--- config.mk ---
export PLATFORM = asap7
export DESIGN_NAME = load_unit
export DESIGN_NICKNAME = d
export VERILOG_FILES = /design/src/rtl/load_unit.sv
export SDC_FILE = /design/constraint.sdc
export NUM_CORES = 1
export LEC_CHECK = 0
export ABC_CLOCK_PERIOD_IN_PS = 620
export BUFFER_PORTS_ARGS = -buffer_cell BUFx2_ASAP7_75t_R
export CORE_MARGIN = 1
export CORE_UTILIZATION = 46
export CORNER = WC
export CTS_CLUSTER_SIZE = 20
export DETAILED_ROUTE_END_ITERATION = 16
export PLACE_DENSITY = 0.72
export SLEW_MARGIN = 20
export SYNTH_ARGS = -nofsm -noshare
export SYNTH_HDL_FRONTEND = slang
export SYNTH_SLANG_ARGS = --single-unit
--- constraint.sdc ---
# times in ps, capacitances in fF
create_clock -name clk -period 620 [get_ports clk]
set_input_delay 93 -clock clk [delete_from_list [all_inputs] [get_ports clk]]
set_output_delay 93 -clock clk [all_outputs]
set_load 0.5 [all_outputs]
--- src/rtl/load_unit.sv ---
// load_unit: multicycle-datapath data-memory read sequencer.
// Issues a word-aligned read and waits MEM_LATENCY cycles. It then extracts the
// addressed byte/halfword and sign- or zero-extends it. Misaligned accesses and
// reserved size codes raise a one-cycle exception instead of touching memory.
module load_unit #(
    parameter int unsigned MEM_LATENCY = 1
) (
    input  logic        clk,
    input  logic        reset,
    input  logic        start,
    input  logic [2:0]  load_ctrl,
    input  logic [31:0] addr,
    output logic [31:0] mem_addr,
    output logic        mem_rd,
    input  logic [31:0] mem_data,
    output logic [31:0] data_out,
    output logic        busy,
    output logic        done,
    output logic        exc,
    output logic [1:0]  exc_cause
);

    localparam logic [2:0] LC_LW  = 3'b000;
    localparam logic [2:0] LC_LH  = 3'b001;
    localparam logic [2:0] LC_LHU = 3'b010;
    localparam logic [2:0] LC_LB  = 3'b011;
    localparam logic [2:0] LC_LBU = 3'b100;

    localparam logic [1:0] CAUSE_MISALIGN = 2'b01;
    localparam logic [1:0] CAUSE_RSVD     = 2'b10;

    // Counter value on the last WAIT cycle; mem_data is valid in that cycle.
    localparam logic [3:0] CNT_LAST = 4'(MEM_LATENCY - 1);

    typedef enum logic [1:0] {
        S_IDLE    = 2'd0,
        S_WAIT    = 2'd1,
        S_CAPTURE = 2'd2,
        S_ERR     = 2'd3
    } state_t;

    state_t      state_q, state_d;
    logic [3:0]  cnt_q, cnt_d;
    logic [31:0] addr_q, addr_d;
    logic [2:0]  ctrl_q, ctrl_d;
    logic [31:0] data_out_q, data_out_d;
    logic [1:0]  exc_cause_q, exc_cause_d;

    logic [7:0]  sel_byte;
    logic [15:0] sel_half;
    logic [31:0] ext_data;
    logic        req_rsvd;
    logic        req_misalign;

    // Lane selection and extension of the word arriving from memory.
    // The word is consumed on the same edge it is captured, so the extender
    // works straight off mem_data using the latched address and size code.
    always_comb begin
        sel_byte = 8'h00;
        case (addr_q[1:0])
            2'd0: sel_byte = mem_data[7:0];
            2'd1: sel_byte = mem_data[15:8];
            2'd2: sel_byte = mem_data[23:16];
            2'd3: sel_byte = mem_data[31:24];
            default: sel_byte = 8'h00;
        endcase
        sel_half = addr_q[1] ? mem_data[31:16] : mem_data[15:0];
        case (ctrl_q)
            LC_LH:   ext_data = {{16{sel_half[15]}}, sel_half};
            LC_LHU:  ext_data = {16'h0000, sel_half};
            LC_LB:   ext_data = {{24{sel_byte[7]}}, sel_byte};
            LC_LBU:  ext_data = {24'h000000, sel_byte};
            default: ext_data = mem_data;
        endcase
    end

    // Request classification on the live inputs; reserved codes win over alignment.
    always_comb begin
        req_rsvd     = (load_ctrl > LC_LBU);
        req_misalign = 1'b0;
        case (load_ctrl)
            LC_LW:         req_misalign = (addr[1:0] != 2'b00);
            LC_LH, LC_LHU: req_misalign = addr[0];
            default:       req_misalign = 1'b0;
        endcase
    end

    // Next-state and output decode.
    always_comb begin
        state_d     = state_q;
        cnt_d       = cnt_q;
        addr_d      = addr_q;
        ctrl_d      = ctrl_q;
        data_out_d  = data_out_q;
        exc_cause_d = exc_cause_q;
        mem_rd      = 1'b0;
        busy        = 1'b1;
        done        = 1'b0;
        exc         = 1'b0;
        case (state_q)
            S_IDLE: begin
                busy = 1'b0;
                if (start) begin
                    addr_d = addr;
                    ctrl_d = load_ctrl;
                    cnt_d  = 4'd0;
                    if (req_rsvd) begin
                        state_d     = S_ERR;
                        exc_cause_d = CAUSE_RSVD;
                    end else if (req_misalign) begin
                        state_d     = S_ERR;
                        exc_cause_d = CAUSE_MISALIGN;
                    end else begin
                        state_d = S_WAIT;
                    end
                end
            end
            S_WAIT: begin
                mem_rd = 1'b1;
                cnt_d  = cnt_q + 4'd1;
                if (cnt_q == CNT_LAST) begin
                    cnt_d      = 4'd0;
                    data_out_d = ext_data;
                    state_d    = S_CAPTURE;
                end
            end
            S_CAPTURE: begin
                done    = 1'b1;
                state_d = S_IDLE;
            end
            S_ERR: begin
                exc     = 1'b1;
                state_d = S_IDLE;
            end
            default: state_d = S_IDLE;
        endcase
    end

    // State and datapath registers; reset abandons any in-flight access.
    always_ff @(posedge clk or posedge reset) begin
        if (reset) begin
            state_q     <= S_IDLE;
            cnt_q       <= 4'd0;
            addr_q      <= 32'h0;
            ctrl_q      <= LC_LW;
            data_out_q  <= 32'h0;
            exc_cause_q <= 2'b00;
        end else begin
            state_q     <= state_d;
            cnt_q       <= cnt_d;
            addr_q      <= addr_d;
            ctrl_q      <= ctrl_d;
            data_out_q  <= data_out_d;
            exc_cause_q <= exc_cause_d;
        end
    end

    assign mem_addr  = {addr_q[31:2], 2'b00};
    assign data_out  = data_out_q;
    assign exc_cause = exc_cause_q;

endmodule

Word-level counts from Yosys, hierarchy flattened
Index checks and enable logic that the tools add are counted.
Operators by class
  add/subtract/negate cells: 1
  multiply operators: 0
  div/mod/pow operators: 0
  order comparisons: 1
  equality and inequality tests: 14
  shift operators: 0
  mux-type cells: 18
  bitwise operators: 0
  reduce and logical (&&, ||, !) cells: 14
Operator list (number)
  32-bit one-hot mux with 4 select lines: 1
  8-bit one-hot mux with 4 select lines: 1
  16-bit two-way mux: 1
  2-bit two-way mux: 6
  3-bit by 2-bit equality test with 1-bit output, second input constant: 3
  2-bit equality test, second input constant: 4
  4-bit two-way mux: 2
  4-bit one-hot mux with 2 select lines: 1
  2-bit AND reduction: 4
  3-bit by 1-bit equality test with 1-bit output, second input constant: 2
  2-bit one-hot mux with 3 select lines: 1
  2-bit nonzero test: 3
  4-bit by 1-bit adder with 4-bit output, second input constant: 1
  2-bit by 1-bit equality test with 1-bit output, second input constant: 2
  2-bit zero test: 2
  4-bit zero test: 1
  1-bit two-way mux: 4
  2-bit != test, second input constant: 2
  2-bit OR reduction: 2
  3-bit equality test, second input constant: 1
  3-bit > comparator, second input constant: 1
  3-bit zero test: 1
  3-bit AND reduction: 1
  1-bit one-hot mux with 2 select lines: 1
Storage, ports and cells
  bits in registers: 75
  latch bits: 0
  memory bits (writable): 0
  memory bits (read-only): 0
  bits of input ports: 70
  logic and storage cells: 54
  memories: 0

Depth between registers and ports, before layout
Gate-level depths: netlist (run 1).
  depth in word-level cells: 7
  mapped depth: 7
  gate-level depth less buffers: 5

Least setup slack after synthesis (run 1)
No wires, ideal clock.
  path kind: register -> register
  start: register cnt_q[0]
  end: register data_out_q[1], in the netlist data_out[1]
  library setup time: 34.6 ps
  arrival: 356.6 ps
  required time: 585.4 ps
  setup slack: 228.8 ps
  stages on the path, launching flop included: 6
  buffers on the path: 1
  cells stage by stage: DFFASRHQNx1 > AND4x2 > AND3x4 > BUFx3 > AND3x1 > AO211x2
Between the ends
  cells in the longest elaborated chain, start to end: 2
Ends and longest elaborated chain
  start: declaration: RTL line 43  | logic [3:0] cnt_q, cnt_d;
  start signal: assignment: RTL line 150  | cnt_q <= cnt_d;
  4-bit zero test: RTL line 121  | if (cnt_q == CNT_LAST) begin
  2-bit AND reduction (no line)
  end signal: assignment: RTL line 153  | data_out_q <= data_out_d;
  end: declaration: RTL line 46  | logic [31:0] data_out_q, data_out_d;
No other way between the ends.
A chain may end at the register's enable or synchronous reset.

Worst setup path after layout (run 1)
  start: register state_q[1]
  end: output busy
Between the ends
  cells in the longest elaborated chain, start to end: 2
Ends and longest elaborated chain
  start: declaration: RTL line 42  | state_t state_q, state_d;
  start signal: assignment: RTL line 149  | state_q <= state_d;
  2-bit zero test: RTL line 100  | case (state_q)
  1-bit two-way mux: RTL line 100
  end: declaration: RTL line 17  | output logic busy,
No other way between the ends.

==> out/metrics.cfg, run 1 <==
[global_route]
gr-total-overflow=0
grt_pass1_wl_mm=2.139
grt_max_degree=50
grt_usage=0.08673
grt_pass1_vias=4463

[synth]
synth_area_leaders=DFFASRHQNx1 (44%), OA21x2 (7.3%), BUFx2 (6.2%)
syn_inst=475
yosysWarnings=1
yosysTopAreaCellShare=0.4420
synthDistinctLibCells=34
yosys-top-cells-count=DFFASRHQNx1 (75), INVx1 (75), BUFx2 (55), OA21x2 (46), OR3x1 (38)
ys_ff_latch=75
async_reset_ff_frac=1.000
ys.flop_type=DFFASRHQNx1
netlist_area_sq_um=64.33
yosys.area.top_type=DFFASRHQNx1
synth.yosys.seq_area_share=0.4420
avgSynthCellArea_sq_um=0.1354

[drt]
wl_m2_microns=458
wl_m4_microns=173
ant_nets=0
vias=4689
via_per_inst=6.371
wl_m3_microns=636
wirelength_mm=1.346
dr.pass1.iters=4
drtIter0Drc=186
drc=0
drt-wirelength-per-cell_microns=1.829

[timing]
maxClockFrequency_mhz=1875
tns_ps=0
finalSetupViolations=0
slew_viol_final=0
worst_slew_pin_slew_ps=211.1
final_hold_viol_count=0
rsz0062_at_grt=no
skew_ps=7.215
min_period_ps=533.3
relSlewSlack=0.3404
worst_slack_ps=86.75
period_share=0.8601

[cells_and_area]
final_core_util=0.5746
fin_area_sq_um=78.53
diodes=0
area_growth_syn_to_layout_pct=22.08
final_layout_size_suffix_gt1_frac=0.4154
nNetsFinal=715

[placed_design]
placed_cell_area_sq_um=75.89
place.gp.congestion=0.5572
io_buffers=137
dpl.hpwl_mm=1.042
preCtsSetupSlack_ps=118.2

[floorplanning]
io_pins=140
core_area_sq_um=136.7
start_util=0.4707
die_w_microns=13.83
dieArea_sq_um=191.1
rows=43
die_h_microns=13.83

[cts]
cts_setup_buffers=0
cts_sinks=75
clock_latency_ps=95
clockBufferDepth=2
cts_tree=built
h-tree-depth=3
clk_pin_slew_worst_paths_ps=38
cts-buffers-inserted=9
cts_root_buf=BUFx4
ctsHoldBuffers=0
postCtsResizedCells=0

[status]
status=completed

[setup_path]
cp_num_buf_inv=2
reg2reg_slack_ps=105
endpoint_kind=primary output
critPathTopFamily=flip-flops
crit_type=reg -> out
cp_slowest_cell=DFFASRHQNx1
crit_path_start_kind=register
cp_max_fo=25
crit_arrival_ps=440
rr_worst_depth=5
crit_chain=NAND2x1 -> BUFx6f -> BUFx2
slowest_delay_ps=137
timing.rr.end=data_out[24]
required_ps=527
reg2reg_from=addr_q[1]

[power_and_ir_drop]
power_uw=575.4
leakagePower_uw=0.7208
power.density_nw_per_um2=7328
ir_drop_uv=2446

[min_path]
hold_path.class=in -> async

[flow_run]
cap_violations=0

## final cells by class
type                            count  area [sq um]
Fill cell                         792         58.15
Sequential cell                    75         28.43
Multi-Input combinational cell    260         27.64
Timing Repair Buffer              145         11.10
Inverter                           77         3.441
Tie cell                           77         3.368
Tap cell                           86         2.508
Clock buffer                       12         1.473
Clock inverter                      4        0.5686
## report_power, final
group	internal (uW)	total [uW]	switching [uW]
sequential	182	217	35.0
clock	36.9	77.6	40.7
combinational	146	281	134
total	365	575	210
## worst min-delay path: cells and delay by family
| family | cells | cell delay, ps |
|---|---|---|
| buffers and inverters | 3 | 71 |
## flip-flops by register name, indices dropped and copies added (netlist names)
signal / cells
addr_q: 32
data_out: 32
cnt_q: 4
ctrl_q: 3
exc_cause: 2
state_q: 2
## cells in the final DEF (no fill, tap or decap), types with 3 or more instances in the layout
master and n:
AND2x2 24, AND3x1 4, AO21x1 21, AO221x1 6, AO22x1 8, AOI21x1 11
AOI22x1 26, BUFx2 139, BUFx4 9, DFFASRHQNx1 75, INVx1 73, INVx2 3
NAND2x1 26, NOR2x1 10, OA211x2 20, OA21x2 46, OAI21x1 3, OR2x2 3
OR3x1 38, TIEHIx1 75
## metal layers
metal | vias to the layer above | share of wire | GRT usage
M5 | 0 | 0.056 | 0.04216
M6 | 0 | 0 | 0
M7 | - | 0 | 0
M2 | 2488 | 0.34 | 0.1811
M4 | 83 | 0.13 | 0.04432
M3 | 305 | 0.47 | 0.1625
M1 | 1813 | - | -
## how the worst max path moves through the flow
stage | from | slack (ps) | cells after the start | end
after global placement | addr_q[1] | 128 | 5 | data_out[30]
after floorplan | reset | 183 | 1 | addr_q[0]
after global routing | state_q[1] | 60 | 3 | busy
after CTS | state_q[1] | 83 | 3 | busy
after detailed placement | addr_q[1] | 118 | 5 | data_out[26]
final | state_q[1] | 87 | 3 | busy
## through the flow
stage,std cells,hold slack (ps)
2_1_floorplan,550,80.25
3_3_place_gp,717,83.52
3_5_place_dp,717,84.44
4_1_cts,733,30.31
5_1_grt,736,16.74
6_report,736,25.87
## kinds of logic (layout without fill, tap and decap cells)
| family | Yosys count | count (layout) | synth area share |
|---|---|---|---|
| flip-flops | 75 | 75 | 0.4420 |
| other | 2 | 77 | 0.001360 |
| AO/OA/AOI/OAI | 145 | 145 | 0.2638 |
| AND/OR/NAND/NOR | 112 | 112 | 0.1584 |
| buffers and inverters | 138 | 238 | 0.1269 |
| XOR/XNOR | 3 | 3 | 0.007480 |
No activity file was read; power rests on OpenSTA's default activity.
==> run 2, diff against run 1 <==
Settings changed: CAP_MARGIN set to 20, CORE_ASPECT_RATIO set to 1.75.
==> out/metrics.cfg, run 2 (synthesis gave the netlist of run 1 again) <==
[cells_and_area]
final_cell_mix=BUFx2 (147), DFFASRHQNx1 (75), TIEHIx1 (75), INVx1 (74), OA21x2 (46)  ; was BUFx2 (139), DFFASRHQNx1 (75), TIEHIx1 (75), INVx1 (73), OA21x2 (46)
n_fill_cell=768  ; was 792
nNetsFinal=719  ; was 715
final-seq-area_sq_um=28.43  ; unchanged
final_layout_size_suffix_gt1_frac=0.4174  ; was 0.4154
fin_area_sq_um=79.20  ; was 78.53 sq um
diodes=0  ; unchanged
final_core_util=0.5776  ; was 0.5746
multi_input_area_sq_um=27.64  ; unchanged
area_growth_syn_to_layout_pct=23.12  ; was 22.08%
mostFrequentLayoutCell=BUFx2  ; unchanged

[cts]
cts_sinks=75  ; unchanged
ctsHoldBuffers=0  ; unchanged
h-tree-depth=3  ; unchanged
clock_latency_ps=93  ; was 95 ps
postCtsResizedCells=0  ; unchanged
cts_root_buf=BUFx4  ; unchanged
clockBufferDepth=2  ; unchanged
cts_setup_buffers=0  ; unchanged
cts-buffers-inserted=9  ; unchanged
clk_pin_slew_worst_paths_ps=36  ; was 38 ps
cts_tree=built  ; unchanged

[setup_path]
required_ps=677  ; was 527 ps
crit_arrival_ps=553  ; was 440 ps
reg2reg_from=ctrl_q[1]  ; was addr_q[1]
crit_path_start_kind=register  ; unchanged
cp_max_fo=16  ; was 25
crit_type=reg -> reg  ; was reg -> out
slowest_delay_ps=150  ; was 137 ps
endpoint_kind=register  ; was primary output
rr_worst_depth=5  ; unchanged
crit_chain=INVx1 -> AO221x1 -> OA211x2 -> NOR2x2 -> AOI22x1  ; was NAND2x1 -> BUFx6f -> BUFx2
reg2reg_slack_ps=124  ; was 105 ps
timing.rr.end=data_out[25]  ; was data_out[24]
cp_slowest_cell=DFFASRHQNx1  ; unchanged

[floorplanning]
io_pins=140  ; unchanged
die_w_microns=10.94  ; was 13.83 microns
dieArea_sq_um=193.0  ; was 191.1 sq um
rows=57  ; was 43
core_area_sq_um=137.1  ; was 136.7 sq um
die_h_microns=17.64  ; was 13.83 microns
start_util=0.4691  ; was 0.4707

[timing]
worst_slack_ps=123.8  ; was 86.75 ps
finalSetupViolations=0  ; unchanged
rsz0062_at_grt=no  ; unchanged
min_period_ps=496.2  ; was 533.3 ps
maxClockFrequency_mhz=2015  ; was 1875 MHz
relSlewSlack=0.4539  ; was 0.3404
period_share=0.8003  ; was 0.8601
final_hold_viol_count=0  ; unchanged
slew_viol_final=0  ; unchanged
tns_ps=0  ; unchanged
skew_ps=6.902  ; was 7.215 ps
worst_slew_pin_slew_ps=174.8  ; was 211.1 ps

[status]
status=completed  ; unchanged

[global_route]
grt_max_degree=52  ; was 50
m3_usage=0.2199  ; was 0.1625
use_m4=0.03682  ; was 0.04432
gr-total-overflow=0  ; unchanged
gr-max-usage-layer=M3  ; was M2
grt_pass1_vias=4806  ; was 4463
grt_pass1_wl_mm=2.339  ; was 2.139 mm
grtUsagem2=0.1722  ; was 0.1811
grt_usage=0.09646  ; was 0.08673

[drt]
ant_nets=0  ; unchanged
drt-wirelength-per-cell_microns=1.966  ; was 1.829 microns
drtIter0Drc=103  ; was 186
dr.pass1.iters=4  ; unchanged
via_per_inst=6.332  ; was 6.371
drc=0  ; unchanged
vias=4863  ; was 4689
wirelength_mm=1.510  ; was 1.346 mm

[min_path]
hold_path.class=in -> async  ; unchanged

[placed_design]
dpl.hpwl_mm=1.218  ; was 1.042 mm
placed_cell_area_sq_um=76.97  ; was 75.89 sq um
preCtsSetupSlack_ps=134.5  ; was 118.2 ps
place.gp.congestion=0.5912  ; was 0.5572
io_buffers=137  ; unchanged

[power_and_ir_drop]
power.density_nw_per_um2=7291  ; was 7328 nW/um^2
ir_drop_uv=2002  ; was 2446 uV
leakagePower_uw=0.7189  ; was 0.7208 uW

[flow_run]
cap_violations=0  ; unchanged

## run 2: cell count changes in the layout (fill, tap and decap cells not counted)
cell	previous run	this run
INVx1	73	74
CKINVDCx5p33	1	0
INVx2	3	2
BUFx10	1	2
BUFx3	2	1
BUFx6f	1	0
BUFx8	2	0
BUFx2	139	147
INVx4	2	1
INVx3	2	3
## run 2: worst max path at each step
| stage | start | endpoint | slack [ps] |
|---|---|---|---|
| 5_1_grt | state_q[1] | busy | 104 |
| 3_5_place_dp | ctrl_q[1] | data_out[21] | 135 |
| 6_report | ctrl_q[1] | data_out[25] | 124 |
| 2_1_floorplan | reset | addr_q[0] | 183 |
| 3_3_place_gp | ctrl_q[1] | data_out[24] | 148 |
| 4_1_cts | state_q[0] | busy | 123 |
## run 2: power breakdown
| group | internal (uW) | switching [uW] | total [uW] |
|---|---|---|---|
| combinational | 146 | 139 | 286 |
| sequential | 182 | 34.6 | 217 |
| clock | 35.1 | 39.5 | 74.7 |
## run 2: per-stage QoR
stage	std cells	hold WS (ps)	power, uW
2_1_floorplan	550	80.25	447.4
3_3_place_gp	750	83.74	501.3
3_5_place_dp	750	84.45	505.9
4_1_cts	766	34.47	579.3
5_1_grt	768	1.912	601.6
6_report	768	8.899	577.5
## run 2: critical path, delay by kind of cell, from the launching register on
family	cells	cell delay, ps
buffers and inverters	1	98
flip-flops	1	150
AO/OA/AOI/OAI	3	155
AND/OR/NAND/NOR	1	55
## run 2: final cells by class
| type | instances | share of cell area |
|---|---|---|
| Multi-Input combinational cell | 260 | 0.3490 |
| Tie cell | 77 | 0.04253 |
| Timing Repair Buffer | 149 | 0.1427 |
| Clock buffer | 13 | 0.01859 |
| Clock inverter | 3 | 0.002946 |
| Tap cell | 114 | 0.04197 |
| Sequential cell | 75 | 0.3590 |
| Inverter | 77 | 0.04326 |
## run 2: metal layers
layer / wire length, microns / vias to the layer above
M4: 149 / 84
M2: 460 / 2645
M7: 0 / -
M1: - / 1821
M5: 87 / 0
M3: 812 / 313
M6: 0 / 0
==> run 3, diff against run 2 <==
Settings changed: ABC_CLOCK_PERIOD_IN_PS 620 to 490.
Clock period 620 ps to 490 ps, I/O delays scaled along.
==> out/metrics.cfg, run 3 (synthesis gave the netlist of run 1 again) <==
[status]
status=completed  ; unchanged

[setup_path]
crit_type=reg -> reg  ; unchanged
crit_arrival_ps=525  ; was 553 ps
slowest_delay_ps=133  ; was 150 ps
rr_worst_depth=5  ; unchanged
critPathTopFamily=compound AO/OA/AOI/OAI gates  ; unchanged
crit_chain=INVx1 -> AO221x1 -> OA211x2 -> NOR2x2 -> AOI22x1  ; unchanged
cp_slowest_cell=DFFASRHQNx1  ; unchanged
reg2reg_from=ctrl_q[1]  ; unchanged
cp_max_fo=16  ; unchanged
endpoint_kind=register  ; unchanged
cp_num_buf_inv=1  ; unchanged
timing.rr.end=data_out[23]  ; was data_out[25]
crit_path_start_kind=register  ; unchanged
required_ps=546  ; was 677 ps
reg2reg_slack_ps=21  ; was 124 ps

[global_route]
grt_pass1_vias=4695  ; was 4806
gr-total-overflow=0  ; unchanged
grt_pass1_wl_mm=2.261  ; was 2.339 mm
grt_usage=0.09147  ; was 0.09646
grt_max_degree=44  ; was 52

[cts]
clk_pin_slew_worst_paths_ps=37  ; was 36 ps
clockBufferDepth=2  ; unchanged
cts-buffers-inserted=9  ; unchanged
h-tree-depth=3  ; unchanged
cts_root_buf=BUFx4  ; unchanged
cts_tree=built  ; unchanged
cts_sinks=75  ; unchanged
clock_latency_ps=92  ; was 93 ps

[floorplanning]
start_util=0.4691  ; unchanged
core_area_sq_um=137.1  ; unchanged
io_pins=140  ; unchanged
rows=57  ; unchanged
die_h_microns=17.64  ; unchanged
dieArea_sq_um=193.0  ; unchanged
die_w_microns=10.94  ; unchanged

[cells_and_area]
final_cell_mix=BUFx2 (144), DFFASRHQNx1 (75), TIEHIx1 (75), INVx1 (74), OA21x2 (46)  ; was BUFx2 (147), DFFASRHQNx1 (75), TIEHIx1 (75), INVx1 (74), OA21x2 (46)
n_fill_cell=785  ; was 768
final_layout_size_suffix_gt1_frac=0.4174  ; unchanged
nNetsFinal=719  ; unchanged
diodes=0  ; unchanged
mostFrequentLayoutCell=BUFx2  ; unchanged
area_growth_syn_to_layout_pct=23.05  ; was 23.12%
layoutNonFillerInstCount=768  ; unchanged

[drt]
ant_nets=0  ; unchanged
wirelength_mm=1.423  ; was 1.510 mm
dr.pass1.iters=4  ; unchanged
drtIter0Drc=137  ; was 103
drc=0  ; unchanged
via_per_inst=6.173  ; was 6.332
drt-wirelength-per-cell_microns=1.853  ; was 1.966 microns
vias=4741  ; was 4863

[placed_design]
placed_cells_incl_taps=752  ; was 750
io_buffers=137  ; unchanged
place.gp.congestion=0.5698  ; was 0.5912
dpl.hpwl_mm=1.156  ; was 1.218 mm

[timing]
skew_ps=5.869  ; was 6.902 ps
relSlewSlack=0.4460  ; was 0.4539
period_share=0.9567  ; was 0.8003
tns_ps=0  ; unchanged
worst_slew_pin_slew_ps=177.3  ; was 174.8 ps
rsz0062_at_grt=no  ; unchanged
final_hold_viol_count=0  ; unchanged
finalSetupViolations=0  ; unchanged
slew_viol_final=0  ; unchanged
min_period_ps=468.8  ; was 496.2 ps
maxClockFrequency_mhz=2133  ; was 2015 MHz

[min_path]
hold_path.class=in -> async  ; unchanged

[power_and_ir_drop]
leakagePower_uw=0.7185  ; was 0.7189 uW
power.density_nw_per_um2=9245  ; was 7291 nW/um^2
ir_drop_uv=2303  ; was 2002 uV

[flow_run]
cap_violations=0  ; unchanged

==> run 3: cell count changes in the layout (fill, tap and decap cells not counted) <==
cell     change
BUFx2        -3
BUFx12f      -2
BUFx6f       +2
BUFx8        +2
INVx3        -2
INVx4        +2
BUFx10       -1
BUFx5        +1
INVx6        +1
==> run 3: area by class of cell <==
| type | count | area [sq um] | share of cell area |
|---|---|---|---|
| clock buffers | 12 | 1.473 | 0.01860 |
| clock inverters | 4 | 0.3791 | 0.004789 |
| inverters | 77 | 3.426 | 0.04329 |
| multi-input cells | 260 | 27.64 | 0.3492 |
| flip-flops and latches | 75 | 28.43 | 0.3592 |
| well taps | 114 | 3.324 | 0.04200 |
| tie cells | 77 | 3.368 | 0.04255 |
| repair buffers | 149 | 11.11 | 0.1404 |
==> run 3: worst max path at each step <==
stage | cells after the start | from | endpoint | slack (ps)
2_1_floorplan | 1 | reset | addr_q[0] | 72
3_3_place_gp | 5 | ctrl_q[1] | data_out[24] | 39
3_5_place_dp | 5 | ctrl_q[1] | data_out[25] | 26
4_1_cts | 4 | state_q[0] | busy | 1
5_1_grt | 5 | ctrl_q[1] | data_out[23] | 0.6
6_report | 5 | ctrl_q[1] | data_out[23] | 21
==> run 3: worst register-to-register path: cells and delay by family (launching register included) <==
family,cells,stage delay (ps)
compound gates,3,160
buf+inv,1,88
flops,1,133
simple gates,1,53
==> run 3: what timing repair did <==
action | 4_1_cts | 5_1_grt
resized for setup | 0 | 3
setup endpoints to repair | 0 | 1
setup buffers | 0 | 0
hold endpoints to repair | 0 | 0
hold buffers | 0 | 0
==> run 3: metrics by stage <==
stage                     total power (uW)  worst slack [ps]  hold WS [ps]  area (sq um)  utilization
after floorplan                      565.9             72.01         80.25         67.61            -
after global placement               634.0             39.12         83.81         77.27       0.5635
after detailed placement             639.3             25.76         84.25         77.27       0.5635
after CTS                            736.3             1.070         6.320         79.13       0.5770
after global routing                 763.0            0.6186         3.661         79.15       0.5772
final                                731.8             21.20         7.413         79.15       0.5772
==> run 3: where the power goes <==
part | switching [uW] | internal, uW | total [uW]
Combinational | 174 | 187 | 362
Clock | 50.8 | 46.9 | 97.8
Sequential | 41.7 | 230 | 272
==> run 3: per-layer routing <==
metal	GRT usage	routed length, microns	up-vias
M7	0	0	-
M6	0	0	0
M5	0.04083	86	0
M4	0.03600	146	76
M3	0.2003	751	300
M2	0.1695	439	2544
M1	-	-	1821
